<file path="config.mk">
export PLATFORM = asap7
export DESIGN_NAME = uart_tx_framer
export DESIGN_NICKNAME = d
export VERILOG_FILES = /design/src/rtl/uart_tx_framer.sv
export SDC_FILE = /design/constraint.sdc
export NUM_CORES = 1
export LEC_CHECK = 0
export ABC_AREA = 1
export BUFFER_PORTS_ARGS = -buffer_cell BUFx2_ASAP7_75t_R
export CAP_MARGIN = 20
export CELL_PAD_IN_SITES_DETAIL_PLACEMENT = 2
export CELL_PAD_IN_SITES_GLOBAL_PLACEMENT = 2
export CORE_MARGIN = 1.5
export CORE_UTILIZATION = 30
export CORNER = BC
export DETAILED_ROUTE_END_ITERATION = 10
export GPL_ROUTABILITY_DRIVEN = 0
export PLACE_DENSITY = 0.77
export SYNTH_ARGS = -nofsm -noshare
export SYNTH_HDL_FRONTEND = slang
export SYNTH_SLANG_ARGS = --single-unit
</file>
<file path="constraint.sdc">
# times in ps, capacitances in fF
create_clock -name clk -period 190 [get_ports clk]
set_clock_uncertainty 10 [all_clocks]
set_input_delay 19 -clock clk [delete_from_list [all_inputs] [get_ports clk]]
set_output_delay 19 -clock clk [all_outputs]
set_load 2 [all_outputs]
</file>
<file path="src/rtl/uart_tx_framer.sv">
// UART transmit framer: a one-byte holding register feeding an
// IDLE/START/DATA/PARITY/STOP shifter. Bits go out LSB first, with optional
// even/odd parity and one or two stop bits. A byte can be buffered while the
// previous frame is still on the line, which gives back-to-back frames.
module uart_tx_framer #(
  parameter int CLK_PER_BIT = 100,
  parameter int PARITY      = 0,
  parameter int STOP_BITS   = 1
) (
  input  logic       clk,
  input  logic       rst,
  input  logic       new_tx,
  input  logic [7:0] tx_data,
  input  logic       block,
  output logic       tx_busy,
  output logic       tx,
  output logic       tx_active
);

  localparam int   CNT_W     = (CLK_PER_BIT > 1) ? $clog2(CLK_PER_BIT) : 1;
  localparam logic STOP_LAST = (STOP_BITS == 2);

  typedef enum logic [2:0] {S_IDLE, S_START, S_DATA, S_PAR, S_STOP} state_t;

  state_t           state, state_nxt;
  logic             hold_full;
  logic [7:0]       hold_data;
  logic [7:0]       shift_q;
  logic [CNT_W-1:0] baud_cnt;
  logic [2:0]       bit_idx;
  logic             stop_cnt;
  logic             tx_nxt;
  logic             load;
  logic             accept;
  logic             bit_end;

  // Parity over the byte on the line: even = XOR of data, odd = its inverse.
  function automatic logic par_bit(input logic [7:0] d);
    par_bit = (PARITY == 2) ? ~(^d) : (^d);
  endfunction

  assign accept    = new_tx && !hold_full;
  assign bit_end   = (baud_cnt == CNT_W'(CLK_PER_BIT - 1));
  assign tx_busy   = hold_full;
  assign tx_active = (state != S_IDLE);

  // Next-state, next serial bit and holding-to-shifter transfer.
  always_comb begin
    state_nxt = state;
    tx_nxt    = tx;
    load      = 1'b0;
    case (state)
      S_IDLE: begin
        tx_nxt = 1'b1;
        if (hold_full && !block) begin
          load      = 1'b1;
          state_nxt = S_START;
          tx_nxt    = 1'b0;
        end
      end
      S_START: begin
        if (bit_end) begin
          state_nxt = S_DATA;
          tx_nxt    = shift_q[0];
        end
      end
      S_DATA: begin
        if (bit_end) begin
          if (bit_idx == 3'd7) begin
            if (PARITY != 0) begin
              state_nxt = S_PAR;
              tx_nxt    = par_bit(shift_q);
            end else begin
              state_nxt = S_STOP;
              tx_nxt    = 1'b1;
            end
          end else begin
            tx_nxt = shift_q[bit_idx + 3'd1];
          end
        end
      end
      S_PAR: begin
        if (bit_end) begin
          state_nxt = S_STOP;
          tx_nxt    = 1'b1;
        end
      end
      S_STOP: begin
        if (bit_end && (stop_cnt == STOP_LAST)) begin
          // A buffered byte starts immediately: no idle gap between frames.
          if (hold_full && !block) begin
            load      = 1'b1;
            state_nxt = S_START;
            tx_nxt    = 1'b0;
          end else begin
            state_nxt = S_IDLE;
            tx_nxt    = 1'b1;
          end
        end
      end
      default: begin
        state_nxt = S_IDLE;
        tx_nxt    = 1'b1;
      end
    endcase
  end

  // Control state: FSM, registered line, holding flag and bit timing.
  always_ff @(posedge clk or negedge rst) begin
    if (!rst) begin
      state     <= S_IDLE;
      tx        <= 1'b1;
      hold_full <= 1'b0;
      baud_cnt  <= '0;
      bit_idx   <= 3'd0;
      stop_cnt  <= 1'b0;
    end else begin
      state <= state_nxt;
      tx    <= tx_nxt;
      if (load) begin
        hold_full <= 1'b0;
      end else if (accept) begin
        hold_full <= 1'b1;
      end
      if ((state == S_IDLE) || bit_end) begin
        baud_cnt <= '0;
      end else begin
        baud_cnt <= baud_cnt + CNT_W'(1);
      end
      if ((state == S_DATA) && bit_end) begin
        bit_idx <= bit_idx + 3'd1;
      end
      if ((state == S_STOP) && bit_end) begin
        stop_cnt <= (stop_cnt == STOP_LAST) ? 1'b0 : (stop_cnt + 1'b1);
      end
    end
  end

  // Byte storage: the holding register and the byte on the line; only the
  // holding flag marks validity, so these need no reset.
  always_ff @(posedge clk) begin
    if (accept) begin
      hold_data <= tx_data;
    end
    if (load) begin
      shift_q <= hold_data;
    end
  end

endmodule

</file>
<file path="asap7_excerpts/config.mk">
# From asap7/config.mk (excerpt)
# A value set with ?= is a default, which the design's own settings replace.
export DONT_USE_CELLS          = *x1p*_ASAP7* *xp*_ASAP7*
export DONT_USE_CELLS          += SDF* ICG*
export IO_PLACER_H             ?= M4
export IO_PLACER_V             ?= M5
export PLACE_DENSITY ?= 0.60
export MIN_ROUTING_LAYER       ?= M2
export MIN_CLK_ROUTING_LAYER   ?= M4
export MAX_ROUTING_LAYER       ?= M7
</file>
<file path="asap7_excerpts/tech.lef">
# From asap7/lef/asap7_tech_1x_201209.lef (excerpt)
LAYER M1
  TYPE ROUTING ;
  DIRECTION VERTICAL ;
  PITCH 0.036 ;
  WIDTH 0.018 ;
END M1
LAYER M2
  TYPE ROUTING ;
  DIRECTION HORIZONTAL ;
  WIDTH 0.018 ;
  PITCH 0.045 0.036 ;
END M2
LAYER M3
  TYPE ROUTING ;
  DIRECTION VERTICAL ;
  PITCH 0.036 ;
  WIDTH 0.018 ;
END M3
LAYER M4
  TYPE ROUTING ;
  DIRECTION HORIZONTAL ;
  PITCH 0.048 ;
  WIDTH 0.024 ;
END M4
LAYER M5
  TYPE ROUTING ;
  DIRECTION VERTICAL ;
  PITCH 0.048 ;
  WIDTH 0.024 ;
END M5
LAYER M6
  TYPE ROUTING ;
  DIRECTION HORIZONTAL ;
  PITCH 0.064 ;
  WIDTH 0.032 ;
END M6
LAYER M7
  TYPE ROUTING ;
  DIRECTION VERTICAL ;
  PITCH 0.064 ;
  WIDTH 0.032 ;
  TYPE ROUTING ;
  DIRECTION VERTICAL ;
END M7
# From asap7/lef/asap7sc7p5t_28_R_1x_220121a.lef (excerpt)
SITE asap7sc7p5t
  CLASS CORE ;
  SIZE 0.054 BY 0.270 ;
END asap7sc7p5t
</file>
<file path="asap7_excerpts/setRC.tcl">
# From asap7/setRC.tcl (excerpt)
# kohm/um and fF/um, for estimates until the routed wires are extracted.
set_layer_rc -layer M2 -resistance 4.62311E-02 -capacitance 1.84542E-01
set_layer_rc -layer M3 -resistance 3.63251E-02 -capacitance 1.53955E-01
set_layer_rc -layer M4 -resistance 2.03083E-02 -capacitance 1.89434E-01
set_layer_rc -layer M5 -resistance 1.93005E-02 -capacitance 1.71593E-01
set_layer_rc -layer M6 -resistance 1.18619E-02 -capacitance 1.76146E-01
set_layer_rc -layer M7 -resistance 1.25311E-02 -capacitance 1.47030E-01
set_wire_rc -signal -resistance 3.23151E-02 -capacitance 1.73323E-01
set_wire_rc -clock -resistance 5.13971E-02 -capacitance 1.44549E-01
</file>
<file path="asap7_excerpts/cells.lib">
/* Excerpt of the cell library that the flow read, with its values unchanged. Cells: for some kinds
   of gate, the type with the most total area after synthesis of run 1. It also covers part of the
   worst setup path after synthesis of run 1. Delay tables are given for some arcs of that path, cut
   to the rows and columns near its slews and loads. Of an arc's conditions, only those that set its
   delay on the path are kept. Further tables are examples, with their first few index points only.
   Units and nominal conditions, the same in each file, are given once. Everything else is left out.
   */
/* asap7/lib/NLDM/asap7sc7p5t_AO_RVT_FF_nldm_211120.lib.gz */
library (asap7sc7p5t_AO_RVT_FF_nldm_211120) {
  delay_model : table_lookup;
  capacitive_load_unit (1,ff);
  leakage_power_unit : "1pW";
  time_unit : "1ps";
  voltage_unit : "1V";
  nom_temperature : 0;
  nom_voltage : 0.77;
  operating_conditions (PVT_0P77V_0C) {
    process : 1;
    temperature : 0;
    voltage : 0.77;
  }
  lu_table_template (delay_template_7x7_x1) {
    variable_1 : input_net_transition;
    variable_2 : total_output_net_capacitance;
  }
  cell (AO21x2_ASAP7_75t_R) {
    area : 0.10206;
    pin (Y) {
      direction : output;
      function : "(A1 * A2) + (B)";
      timing () {
        related_pin : "A1";
        timing_sense : positive_unate;
        timing_type : combinational;
        cell_rise (delay_template_7x7_x1) {
          index_1 ("10, 20, 40");
          index_2 ("1.44, 2.88");
          values ( \
            "15.9073, 18.4379", \
            "17.6515, 20.1772", \
            "20.2086, 22.7785" \
          );
        }
      }
    }
    pin (A1) {
      direction : input;
      capacitance : 0.619635;
      rise_capacitance : 0.619635;
      fall_capacitance : 0.612907;
    }
    pin (A2) {
      direction : input;
      capacitance : 0.635558;
      rise_capacitance : 0.635482;
      fall_capacitance : 0.635558;
    }
    pin (B) {
      direction : input;
      capacitance : 0.635811;
      rise_capacitance : 0.628616;
      fall_capacitance : 0.635811;
    }
  }
}
/* asap7/lib/NLDM/asap7sc7p5t_OA_RVT_FF_nldm_211120.lib.gz */
library (asap7sc7p5t_OA_RVT_FF_nldm_211120) {
  lu_table_template (delay_template_7x7_x1) {
    variable_1 : input_net_transition;
    variable_2 : total_output_net_capacitance;
  }
  cell (OAI21x1_ASAP7_75t_R) {
    area : 0.11664;
    pin (Y) {
      direction : output;
      function : "(!A1 * !A2) + (!B)";
      timing () {
        related_pin : "B";
        timing_sense : negative_unate;
        timing_type : combinational;
        when : "(!A1 * A2)";
        cell_fall (delay_template_7x7_x1) {
          index_1 ("10, 20, 40");
          index_2 ("1.44, 2.88, 5.76");
          values ( \
            "9.36725, 12.2977, 18.1639", \
            "11.7389, 15.2334, 21.1872", \
            "14.8063, 19.3571, 26.8192" \
          );
        }
      }
    }
    pin (A1) {
      direction : input;
      capacitance : 1.23921;
      rise_capacitance : 1.23921;
      fall_capacitance : 1.22492;
    }
    pin (A2) {
      direction : input;
      capacitance : 1.07892;
      rise_capacitance : 1.07761;
      fall_capacitance : 1.07892;
    }
    pin (B) {
      direction : input;
      capacitance : 1.37889;
      rise_capacitance : 1.37827;
      fall_capacitance : 1.37889;
    }
  }
}
/* asap7/lib/NLDM/asap7sc7p5t_SIMPLE_RVT_FF_nldm_211120.lib.gz */
library (asap7sc7p5t_SIMPLE_RVT_FF_nldm_250407) {
  lu_table_template (delay_template_7x7) {
    variable_1 : input_net_transition;
    variable_2 : total_output_net_capacitance;
  }
  cell (NAND2x1_ASAP7_75t_R) {
    area : 0.08748;
    cell_leakage_power : 73.0228;
    leakage_power () {
      value : 73.0228;
    }
    pin (Y) {
      direction : output;
      function : "(!A) + (!B)";
    }
    pin (A) {
      direction : input;
      capacitance : 1.07898;
      rise_capacitance : 1.07898;
      fall_capacitance : 1.04531;
    }
    pin (B) {
      direction : input;
      capacitance : 1.08055;
      rise_capacitance : 1.07894;
      fall_capacitance : 1.08055;
    }
  }
  cell (NAND2x2_ASAP7_75t_R) {
    area : 0.1458;
    pin (Y) {
      direction : output;
      function : "(!A) + (!B)";
      timing () {
        related_pin : "B";
        timing_sense : negative_unate;
        timing_type : combinational;
        cell_rise (delay_template_7x7) {
          index_1 ("20, 40");
          index_2 ("2.88, 5.76, 11.52");
          values ( \
            "12.9648, 17.418, 25.23", \
            "17.103, 22.9483, 32.1045" \
          );
        }
      }
    }
    pin (A) {
      direction : input;
      capacitance : 2.09909;
      rise_capacitance : 2.09909;
      fall_capacitance : 2.03619;
    }
    pin (B) {
      direction : input;
      capacitance : 2.22176;
      rise_capacitance : 2.21795;
      fall_capacitance : 2.22176;
    }
  }
  cell (NOR2x1_ASAP7_75t_R) {
    area : 0.08748;
    cell_leakage_power : 45.8729;
    leakage_power () {
      value : 45.8729;
    }
    pin (Y) {
      direction : output;
      function : "(!A * !B)";
    }
    pin (A) {
      direction : input;
      capacitance : 1.08944;
      rise_capacitance : 1.05275;
      fall_capacitance : 1.08944;
    }
    pin (B) {
      direction : input;
      capacitance : 1.10419;
      rise_capacitance : 1.10419;
      fall_capacitance : 1.10223;
    }
  }
}
/* asap7/lib/NLDM/asap7sc7p5t_SEQ_RVT_FF_nldm_220123.lib */
library (asap7sc7p5t_SEQ_RVT_FF_nldm_220123) {
  lu_table_template (delay_template_7x7) {
    variable_1 : input_net_transition;
    variable_2 : total_output_net_capacitance;
  }
  power_lut_template (passive_power_template_7x1) {
    variable_1 : input_transition_time;
  }
  cell (DFFASRHQNx1_ASAP7_75t_R) {
    area : 0.37908;
    leakage_power () {
      value : 190.671;
    }
    pin (QN) {
      direction : output;
      function : "IQN";
      timing () {
        related_pin : "CLK";
        timing_sense : non_unate;
        timing_type : rising_edge;
        cell_fall (delay_template_7x7) {
          index_1 ("5, 10");
          index_2 ("2.88, 5.76");
          values ( \
            "46.7566, 56.3899", \
            "48.2945, 57.9249" \
          );
        }
      }
    }
    pin (CLK) {
      direction : input;
      capacitance : 0.503152;
      rise_capacitance : 0.503152;
      fall_capacitance : 0.502958;
      internal_power () {
        when : "(!D * !RESETN * !SETN * !QN)";
        rise_power (passive_power_template_7x1) {
          index_1 ("5, 10");
          values ( \
            "0.3345, 0.32966" \
          );
        }
      }
    }
    pin (D) {
      direction : input;
      capacitance : 0.623429;
      rise_capacitance : 0.623429;
      fall_capacitance : 0.620511;
    }
    pin (RESETN) {
      direction : input;
      capacitance : 0.802909;
      rise_capacitance : 0.802909;
      fall_capacitance : 0.800303;
    }
    pin (SETN) {
      direction : input;
      capacitance : 1.16446;
      rise_capacitance : 1.16211;
      fall_capacitance : 1.16446;
    }
    ff (IQN,IQNN) {
      clear : "!SETN";
      clocked_on : "CLK";
      next_state : "!D";
      preset : "!RESETN";
    }
  }
}
</file>
Use of the excerpt's cells after synthesis of run 1
- cells by type (cell type ; count ; total area (sq um)):
    DFFASRHQNx1 ; 15 ; 5.686
    NOR2x1 ; 26 ; 2.274
    NAND2x1 ; 22 ; 1.925
    OAI21x1 ; 14 ; 1.633
    NAND2x2 ; 3 ; 0.437
    AO21x2 ; 1 ; 0.102
    other types (19) ; 95 ; 11.649
    total ; 176 ; 23.707

Worst setup path after synthesis of run 1, arc by arc
No wires, ideal clock.
- path kind: reg2reg
- launch clock arrival: 0.0 ps
- arc by arc (cell type ; arc ; edges ; input transition (ps) ; fanout ; load capacitance (fF) ; cell delay (ps)):
    DFFASRHQNx1 ; CLK to QN ; rise to fall ; 0.0 ; 4 ; 4.60 ; 51.0
    NAND2x2 ; B to Y ; fall to rise ; 35.0 ; 2 ; 3.33 ; 16.9
    NOR2x2 ; B to Y ; rise to fall ; 19.5 ; 3 ; 4.46 ; 13.7
    INVx4 ; A to Y ; fall to rise ; 16.9 ; 3 ; 4.03 ; 8.8
    OAI21x1 ; B to Y ; rise to fall ; 10.6 ; 5 ; 5.18 ; 17.2
    NAND2x2 ; B to Y ; fall to rise ; 28.7 ; 7 ; 9.08 ; 24.7
    BUFx12f ; A to Y ; rise to rise ; 33.5 ; 10 ; 10.32 ; 19.6
    AO21x2 ; A1 to Y ; rise to rise ; 10.4 ; 1 ; 0.62 ; 14.5
- arrival time: 166.4 ps
- required time: 165.3 ps
- path slack: -1.0 ps

==> impl_metrics.env, run 1 <==
export IMPL_diodes=0
export IMPL_setup_viol=0
export IMPL_core_um2=76.5
export IMPL_cts_sinks=31
export IMPL_grt_first_pass_wirelength_um=760
export IMPL_cp_max_fo=13
export IMPL_clockBufferDepth=2
export IMPL_cts_buffers=5
export IMPL_worstMarginPinSlew_ps=56.9
export IMPL_crit_slowest_cell="DFFASRHQNx1"
export IMPL_dr_wl_m4_um=24
export IMPL_vias=1584
export IMPL_syn_to_final_growth_pct=28.8
export IMPL_outcome="finished clean"
export IMPL_root_buffer="BUFx2"
export IMPL_syn_avg_cell_area_um2=0.135
export IMPL_finalNetCount=253
export IMPL_initial_core_util_pct=31.0
export IMPL_layout_setup_ws_ps=7.50
export IMPL_power_total_mw=1.28
export IMPL_synth_distinct_cells=25
export IMPL_grt_start_max_net_pins=18
export IMPL_drtAntennaViolNets=0
export IMPL_cp_start_kind="flop"
export IMPL_ys_seq_elements=31
export IMPL_ir_drop_mv=7.94
export IMPL_hold_violations=0
export IMPL_worst_path_dominant_cell_family="simple AND/OR/NAND/NOR gates"
export IMPL_rsz0062_at_grt="yes"
export IMPL_num_io_pins=15
export IMPL_finalCritPeriodShare_pct=96.1
export IMPL_drtIter0Drc=10
export IMPL_slew_violations=0
export IMPL_grt_pass1_vias=1623
export IMPL_critPathArrivalTime_ps=201
export IMPL_crit_type="flop to flop"
export IMPL_cts_tree="done"
export IMPL_grt_ovfl_total=0
export IMPL_post_route_drc_count=0
export IMPL_yosysWarnings=1
export IMPL_grt_total_usage_pct=4.28
export IMPL_die_area_um2=141
export IMPL_fmax_mhz=5480
export IMPL_first_pass_iters=2
export IMPL_crit_chain="BUFx3 > NAND2x2 > NOR2x2 > INVx4 > OAI21x1 > NAND2x2 > NAND2x1 > OAI21x1"
export IMPL_crit_buf_inv=2
export IMPL_wl_m3_um=221
export IMPL_powerDensity_mw_per_mm2=41800
export IMPL_max_stage_delay_ps=46
export IMPL_drive_gt1_share_pct=32.2
export IMPL_period_needed_ps=183
export IMPL_wl_um=444
export IMPL_dp_slack_ps=3.00
export IMPL_yosysSeqAreaShare_pct=43.7
export IMPL_finalInstanceArea_um2=30.5
export IMPL_m2Wirelength_um=182
export IMPL_cts_reportedPaths_clkPinSlew_ps=24
export IMPL_vias_per_cell=5.18
export IMPL_end_kind="flop"
export IMPL_syn_area_um2=23.7
export IMPL_hpwl_um=339
export IMPL_fp_dieW_um=11.9
export IMPL_worst_endpoint_required_ps=209
export IMPL_synthCells=176
export IMPL_drv_cap=0
export IMPL_portBuffers=14
export IMPL_wire_per_inst_um=1.45
export IMPL_rows=32
export IMPL_clock_latency_ps=37
export IMPL_leakage_nw=16.3
export IMPL_placed_cell_area_um2=27.7
export IMPL_hp_class="primary input to flop"
export IMPL_h_tree_depth=2
export IMPL_max_slew_margin_pct=82.2
export IMPL_die_y_um=11.9
-- stage by stage --
stage               util [%]  hold WS, ps  TNS (ps)  instances
floorplan                  -        -16.8     -1.04        190
global placement        36.3         16.0         0        276
detailed placement      36.3         16.3         0        276
CTS                     39.5         4.44         0        304
global route            39.9         4.54     -2.12        306
finish                  39.9         5.35         0        306
-- cell usage after synthesis --
cell	count	share of area, %
NAND3x1	6	4.1
AO21x1	14	5.2
TIEHIx1	1	0.18
BUFx2	1	0.31
DFFHQNx1	16	20
INVx4	2	0.74
NOR2x2	4	2.5
XOR2x2	2	1.4
BUFx12f	1	1.1
INVx2	1	0.25
NAND2x2	3	1.8
BUFx3	2	0.74
AND2x2	4	1.5
AOI21x1	5	2.5
OAI21x1	14	6.9
AND3x1	7	2.6
AO21x2	1	0.43
NOR2x1	26	9.6
OA21x2	2	0.86
DFFASRHQNx1	15	24
AND4x2	1	0.49
INVx1	24	4.4
OR3x1	1	0.37
NAND2x1	22	8.1
OR4x1	1	0.43
-- cell families after synthesis --
group	after synthesis	synth area share, %
other	1	0.185
DFF	31	43.7
buffers and inverters	31	7.56
and+or+nand+nor	75	31.4
AOI/OAI and AO/OA	36	15.8
xor gates and xnor gates	2	1.35
-- worst min-delay path: cells and delay by family --
family | cells | cell delay, ps
buffers and inverters | 3 | 34
AO/OA/AOI/OAI | 1 | 14
-- power breakdown --
group	leakage, nW	internal, mW	switching (mW)
clock	0.848	0.130	0.0922
combinational	11.3	0.258	0.347
sequential	4.13	0.378	0.0717
total	16.3	0.766	0.511
-- cell type report --
cell class,count,area [um2]
clock buffers,8,1.04
fillers,482,46.0
inverters,27,1.30
multi-input cells,113,11.6
flip-flops and latches,31,10.4
well taps,64,1.87
tie cells,15,0.656
repair buffers,48,3.70
-- cells in the final DEF, fill, tap and decap left out --
master and count:
BUFx2 39, NOR2x1 25, INVx1 24, NAND2x1 21
DFFHQNx1 16, DFFASRHQNx1 15, TIEHIx1 15, OAI21x1 14
AO21x1 14, BUFx3 14, AND3x1 7, NAND3x1 6
NOR2x2 5, AOI21x1 5, NAND2x2 4, AND2x2 4
INVx4 2, XOR2x2 2, OA21x2 2, BUFx4f 2
INVx3 1, OR3x1 1, OR4x1 1, AND4x2 1
AO21x2 1, BUFx24 1
-- path summary, 6_finish.rpt --
kind                                          end  slack (ps)  depth (start not counted)                   start
min reg2reg                  shift_q[4]$_DFFE_PP_          25                          1  hold_data[4]$_DFFE_PP_
max                          shift_q[4]$_DFFE_PP_           7                          8    state[2]$_DFFE_PN0P_
min in group asynchronous  bit_idx[2]$_DFFE_PN0P_           9                          4                     rst
max in group asynchronous          tx$_DFFE_PN1P_         131                          4                     rst
max reg2reg                  shift_q[4]$_DFFE_PP_           7                          8    state[2]$_DFFE_PN0P_
min                        hold_data[7]$_DFFE_PP_           5                          4              tx_data[7]
-- repair_timing --
action	4_1_cts	5_1_grt
hold buffers	20	0
endpoints found under the hold margin	24	0
endpoints found under the setup margin	0	3
setup buffers	0	2
gates resized for setup	0	3
-- state kept, by name, summed over array words and instances, names as in the netlist --
signal / flops
tx_busy: 1
bit_idx: 3
baud_cnt: 7
tx: 1
hold_data: 8
state: 3
shift_q: 8
-- metal layers --
layer	share of wire (%)	GRT usage, %
M2	41	8.86
M3	50	8.80
M4	5.4	1.53
M5	3.4	1.66
M6	0	0
M7	0	0
Power figures use the tool's default switching activity.
==> run 2, diff against run 1 <==
- ABC_AREA: 1 -> default
- PLACE_DENSITY: 0.77 -> 0.76
==> impl_metrics.env, run 2 <==
export IMPL_gr_max_usage_layer="M3"
export IMPL_dp_slack_ps=-2.33
export IMPL_pwr_share_seq_pct=54.9
export IMPL_crit_type="flop to flop"
export IMPL_wire_per_inst_um=1.49
export IMPL_rows=31
export IMPL_end_kind="flop"
export IMPL_finalCritPeriodShare_pct=100
export IMPL_clockPowerShare_pct=35.8
export IMPL_synth_distinct_cells=30
export IMPL_synthFlopType="DFFHQNx1"
export IMPL_syn_area_um2=21.7
export IMPL_ir_drop_mv=2.66
export IMPL_max_slew_margin_pct=67.1
export IMPL_period_needed_ps=190
export IMPL_finalInstanceArea_um2=28.0
export IMPL_totalNegativeSetupSlack_ps=-0.169
export IMPL_cp_max_fo=4
export IMPL_synthTopCellsByArea="DFFASRHQNx1 26%, DFFHQNx1 22%, NAND2x1 8.9%"
export IMPL_slew_violations=0
export IMPL_clock_latency_ps=38
export IMPL_reg_top3="hold_data (8), shift_q (8), baud_cnt (7)"
export IMPL_grt_first_pass_wirelength_um=713
export IMPL_ys_seq_elements=31
export IMPL_grt_ovfl_total=0
export IMPL_post_route_drc_count=0
export IMPL_vias=1437
export IMPL_final_cells=277
export IMPL_diodes=0
export IMPL_vias_per_cell=5.19
export IMPL_powerDensity_mw_per_mm2=14300
export IMPL_fmax_mhz=5260
export IMPL_initial_core_util_pct=30.6
export IMPL_dp_cells=247
export IMPL_die_y_um=11.5
export IMPL_rsz0062_at_grt="yes"
export IMPL_drv_cap=0
export IMPL_synth_top_area_share_pct=26.2
export IMPL_synthCells=151
export IMPL_grt_use_m3_pct=8.72
export IMPL_portBuffers=14
export IMPL_grt_start_max_net_pins=17
export IMPL_worstMarginPinSlew_ps=105
export IMPL_syn_avg_cell_area_um2=0.144
export IMPL_yosys_top_cells_count="22 x NAND2x1, 16 x DFFHQNx1, 15 x DFFASRHQNx1"
export IMPL_first_pass_iters=2
export IMPL_cp_start_kind="flop"
export IMPL_hold_violations=0
export IMPL_comb_power_share_pct=9.2
export IMPL_violations="negative setup slack"
export IMPL_fin_util_pct=39.5
export IMPL_core_um2=71.0
export IMPL_hpwl_um=306
export IMPL_cts_reportedPaths_clkPinSlew_ps=23
export IMPL_leakage_nw=17.4
export IMPL_power_total_mw=0.401
export IMPL_syn_to_final_growth_pct=29.3
export IMPL_yosysMostFrequentCell="NAND2x1"
export IMPL_final_cell_mix="40 x BUFx2, 22 x NAND2x1, 16 x DFFHQNx1"
export IMPL_layout_setup_ws_ps=-0.169
export IMPL_placed_cell_area_um2=25.7
export IMPL_fillers=451
export IMPL_dr_wl_m4_um=27
export IMPL_yosysWarnings=1
export IMPL_critPathArrivalTime_ps=205
export IMPL_num_io_pins=15
export IMPL_drtIter0Drc=28
export IMPL_worst_endpoint_required_ps=205
export IMPL_cts_sinks=31
export IMPL_setup_viol=1
export IMPL_m4_usage_pct=2.11
export IMPL_root_buffer="BUFx2"
export IMPL_final_common_cell="BUFx2"
export IMPL_swShare_pct=27.7
export IMPL_fp_dieW_um=11.5
export IMPL_clockBufferDepth=2
export IMPL_wl_m3_um=214
export IMPL_outcome="finished with violations"
export IMPL_m2_usage_pct=8.08
export IMPL_finalNetCount=226
export IMPL_drive_gt1_share_pct=44.7
export IMPL_p_switching_mw=0.111
export IMPL_postSynth_asyncResetShare_pct=48.4
export IMPL_hold_ws_ps=6.49
export IMPL_yosys_area_top_type="DFFASRHQNx1"
export IMPL_drtAntennaViolNets=0
export IMPL_h_tree_depth=2
export IMPL_hp_class="primary input to async pin"
export IMPL_m2Wirelength_um=161
export IMPL_cell_internal_pwr_mw=0.290
export IMPL_grt_pass1_vias=1538
export IMPL_cts_tree="done"
export IMPL_yosysSeqAreaShare_pct=47.7
export IMPL_die_area_um2=132
export IMPL_cts_buffers=5
export IMPL_wl_um=412
export IMPL_r2r_slack_ps=-0.2
export IMPL_grt_total_usage_pct=4.20
run 2: worst paths after layout:
kind | from | cells past startpoint | endpoint
min reg2reg | shift_q[2]$_DFFE_PP_ | 1 | shift_q[2]$_DFFE_PP_
max reg2reg | baud_cnt[0]$_DFF_PN0_ | 6 | baud_cnt[6]$_DFF_PN0_
min | rst | 4 | baud_cnt[2]$_DFF_PN0_
max | baud_cnt[0]$_DFF_PN0_ | 6 | baud_cnt[6]$_DFF_PN0_
min in group clk | tx_data[0] | 4 | hold_data[0]$_DFFE_PP_
max in group asynchronous | rst | 4 | tx$_DFFE_PN1P_
run 2: cells by family (layout without fill, tap and decap cells):
kind of cell              Yosys count  count (layout)  share of synthesized area [%]
and+or+nand+nor                    62              62                           26.8
xor gates and xnor gates            6               6                           4.57
AOI/OAI and AO/OA                  31              31                           15.3
buffers and inverters              20              70                           5.38
DFF                                31              31                           47.7
other                               1              15                          0.202
run 2: routing by layer:
layer  part of all wire, %  vias up
M5                     2.2        0
M6                       0        0
M2                      39      794
M7                       0        -
M4                     6.6        9
M1                       -      601
M3                      52       33
run 2: critical path, stage by stage (launching register included):
cell and delay [ps]:
DFFASRHQNx1 46, BUFx3 19, OR3x4 33, OR2x2 18, OR3x1 26, XNOR2x1 10
AND2x2 15
run 2: what timing repair did:
item / 4_1_cts / 5_1_grt
pin swaps: 4 / 2
resized for setup: 1 / 3
hold buffers: 21 / 0
setup buffers: 1 / 0
setup endpoints to repair: 2 / 4
hold endpoints to repair: 24 / 0
run 2: layout make-up:
type | count | area (um2) | share of cell area, %
Multi-Input combinational cell | 99 | 10.2 | 36.4
Sequential cell | 31 | 10.4 | 36.9
Timing Repair Buffer | 48 | 3.75 | 13.4
Tap cell | 62 | 1.81 | 6.45
Clock buffer | 6 | 0.481 | 1.72
Clock inverter | 2 | 0.146 | 0.520
Tie cell | 15 | 0.656 | 2.34
Inverter | 14 | 0.627 | 2.24
run 2: power by group through the flow:
stage / Sequential (mW) / Combinational (mW) / Clock [mW]
6_report: 0.220 / 0.0370 / 0.144
5_1_grt: 0.221 / 0.0393 / 0.156
4_1_cts: 0.220 / 0.0363 / 0.146
3_5_place_dp: 0.228 / 0.0270 / 0
3_3_place_gp: 0.227 / 0.0269 / 0
2_1_floorplan: 0.227 / 0.0188 / 0
==> run 3, diff against run 2 <==
- CELL_PAD_IN_SITES_DETAIL_PLACEMENT: 2 -> default
- CELL_PAD_IN_SITES_GLOBAL_PLACEMENT: 2 -> default
- PLACE_DENSITY: 0.76 -> 0.6
==> impl_metrics.env, run 3 (synthesis gave the netlist of run 2 again) <==
export IMPL_crit_chain="BUFx3 > OR3x4 > OR2x2 > OR3x1 > XNOR2x1 > AND2x2"
export IMPL_crit_type="flop to flop"
export IMPL_end_kind="flop"
export IMPL_crit_cells=6
export IMPL_vias_per_cell=5.17
export IMPL_cp_max_fo=3
export IMPL_cts_tree="done"
export IMPL_clock_latency_ps=38
export IMPL_vias=1448
export IMPL_reg_top3="hold_data (8), shift_q (8), baud_cnt (7)"
export IMPL_critPathArrivalTime_ps=204
export IMPL_worstMarginPinSlew_ps=105
export IMPL_fmax_mhz=5310
export IMPL_cp_start_kind="flop"
export IMPL_grt_start_max_net_pins=17
export IMPL_period_needed_ps=188
export IMPL_syn_to_final_growth_pct=34.8
export IMPL_slew_violations=0
export IMPL_core_um2=71.0
export IMPL_worst_path_dominant_cell_family="simple AND/OR/NAND/NOR gates"
export IMPL_setup_viol=0
export IMPL_root_buffer="BUFx2"
export IMPL_drtAntennaViolNets=0
export IMPL_max_stage_delay_ps=46
export IMPL_hpwl_um=252
export IMPL_crit_buf_inv=1
export IMPL_cts_sinks=31
export IMPL_drv_cap=0
export IMPL_crit_slowest_cell="DFFASRHQNx1"
export IMPL_fp_dieW_um=11.5
export IMPL_fillers=350
export IMPL_grt_first_pass_wirelength_um=583
export IMPL_fin_util_pct=41.2
export IMPL_grt_ovfl_total=0
export IMPL_portBuffers=14
export IMPL_worst_endpoint_required_ps=206
export IMPL_clockBufferDepth=2
export IMPL_hp_class="primary input to flop"
export IMPL_first_pass_iters=2
export IMPL_wire_per_inst_um=1.22
export IMPL_max_slew_margin_pct=67.1
export IMPL_powerDensity_mw_per_mm2=19200
export IMPL_rows=31
export IMPL_post_route_drc_count=0
export IMPL_finalNetCount=229
export IMPL_totalNegativeSetupSlack_ps=0
export IMPL_outcome="finished clean"
export IMPL_grt_pass1_vias=1272
export IMPL_finalCritPeriodShare_pct=99.2
export IMPL_wl_um=342
export IMPL_hold_violations=0
export IMPL_die_area_um2=132
export IMPL_drtIter0Drc=12
export IMPL_initial_core_util_pct=30.6
export IMPL_final_cell_mix="40 x BUFx2, 22 x NAND2x1, 16 x DFFHQNx1"
export IMPL_grt_total_usage_pct=3.36
export IMPL_num_io_pins=15
export IMPL_r2r_cells=6
export IMPL_cts_reportedPaths_clkPinSlew_ps=24
export IMPL_h_tree_depth=2
export IMPL_drive_gt1_share_pct=45.4
export IMPL_final_common_cell="BUFx2"
export IMPL_hold_depth=4
export IMPL_rsz0062_at_grt="yes"
export IMPL_leakage_nw=18.9
export IMPL_cts_buffers=5
export IMPL_diodes=0
export IMPL_ir_drop_mv=5.15
export IMPL_die_y_um=11.5
[run 3: stage by stage]
stage / std cells / setup WS, ps / instance area (um2) / hold WS, ps / total power, mW
after CTS: 278 / 0.240 / 28.9 / 5.93 / 0.564
after floorplan: 165 / -0.602 / 22.3 / -16.8 / 0.246
after detailed placement: 247 / 1.55 / 25.7 / 15.6 / 0.254
after global placement: 247 / 2.38 / 25.7 / 15.4 / 0.254
final: 280 / 1.52 / 29.2 / 6.87 / 0.562
after global routing: 280 / -1.53 / 29.2 / 5.25 / 0.574
[run 3: metal layers]
layer / track usage (%) / vias to the layer above / share of wire, % / wire length (um)
M7: 0 / - / 0 / 0
M6: 0 / 0 / 0 / 0
M5: 1.07 / 0 / 2.0 / 7
M4: 1.90 / 11 / 8.5 / 29
M3: 6.09 / 44 / 46 / 158
M2: 7.48 / 785 / 43 / 146
M1: - / 608 / - / -
[run 3: tightest hold or removal path, delay by kind of cell]
kind | cells | cell delay (ps)
AOI/OAI and AO/OA | 1 | 16
buffers and inverters | 3 | 34
[run 3: final timing paths]
path	from	to	slack, ps
min in group asynchronous	rst	baud_cnt[2]$_DFF_PN0_	8
max in group asynchronous	rst	tx$_DFFE_PN1P_	134
max	baud_cnt[0]$_DFF_PN0_	baud_cnt[6]$_DFF_PN0_	2
min	tx_data[6]	hold_data[6]$_DFFE_PP_	7
max reg2reg	baud_cnt[0]$_DFF_PN0_	baud_cnt[6]$_DFF_PN0_	2
min reg2reg	shift_q[3]$_DFFE_PP_	shift_q[3]$_DFFE_PP_	26
[run 3: where the power goes]
part / leakage (nW) / switching (mW) / internal, mW
registers: 3.84 / 0.00657 / 0.213
logic: 13.7 / 0.0136 / 0.0227
clock network: 1.36 / 0.0954 / 0.210
total: 18.9 / 0.116 / 0.446
[run 3: final cells by class]
| cell class | count | area, um2 | area share, % |
|---|---|---|---|
| tap | 62 | 1.81 | 6.18 |
| tie | 15 | 0.656 | 2.24 |
| clock buffer | 8 | 1.47 | 5.04 |
| multi-input combinational | 99 | 10.3 | 35.3 |
| sequential | 31 | 10.4 | 35.4 |
| inverter | 14 | 0.627 | 2.14 |
| timing repair buffer | 51 | 4.01 | 13.7 |
[run 3: timing repair]
action,in CTS,in global routing
pin swaps,2,1
setup buffers,2,2
hold endpoints to repair,24,0
endpoints found under the setup margin,2,6
gates resized for setup,1,3
hold buffers,21,0
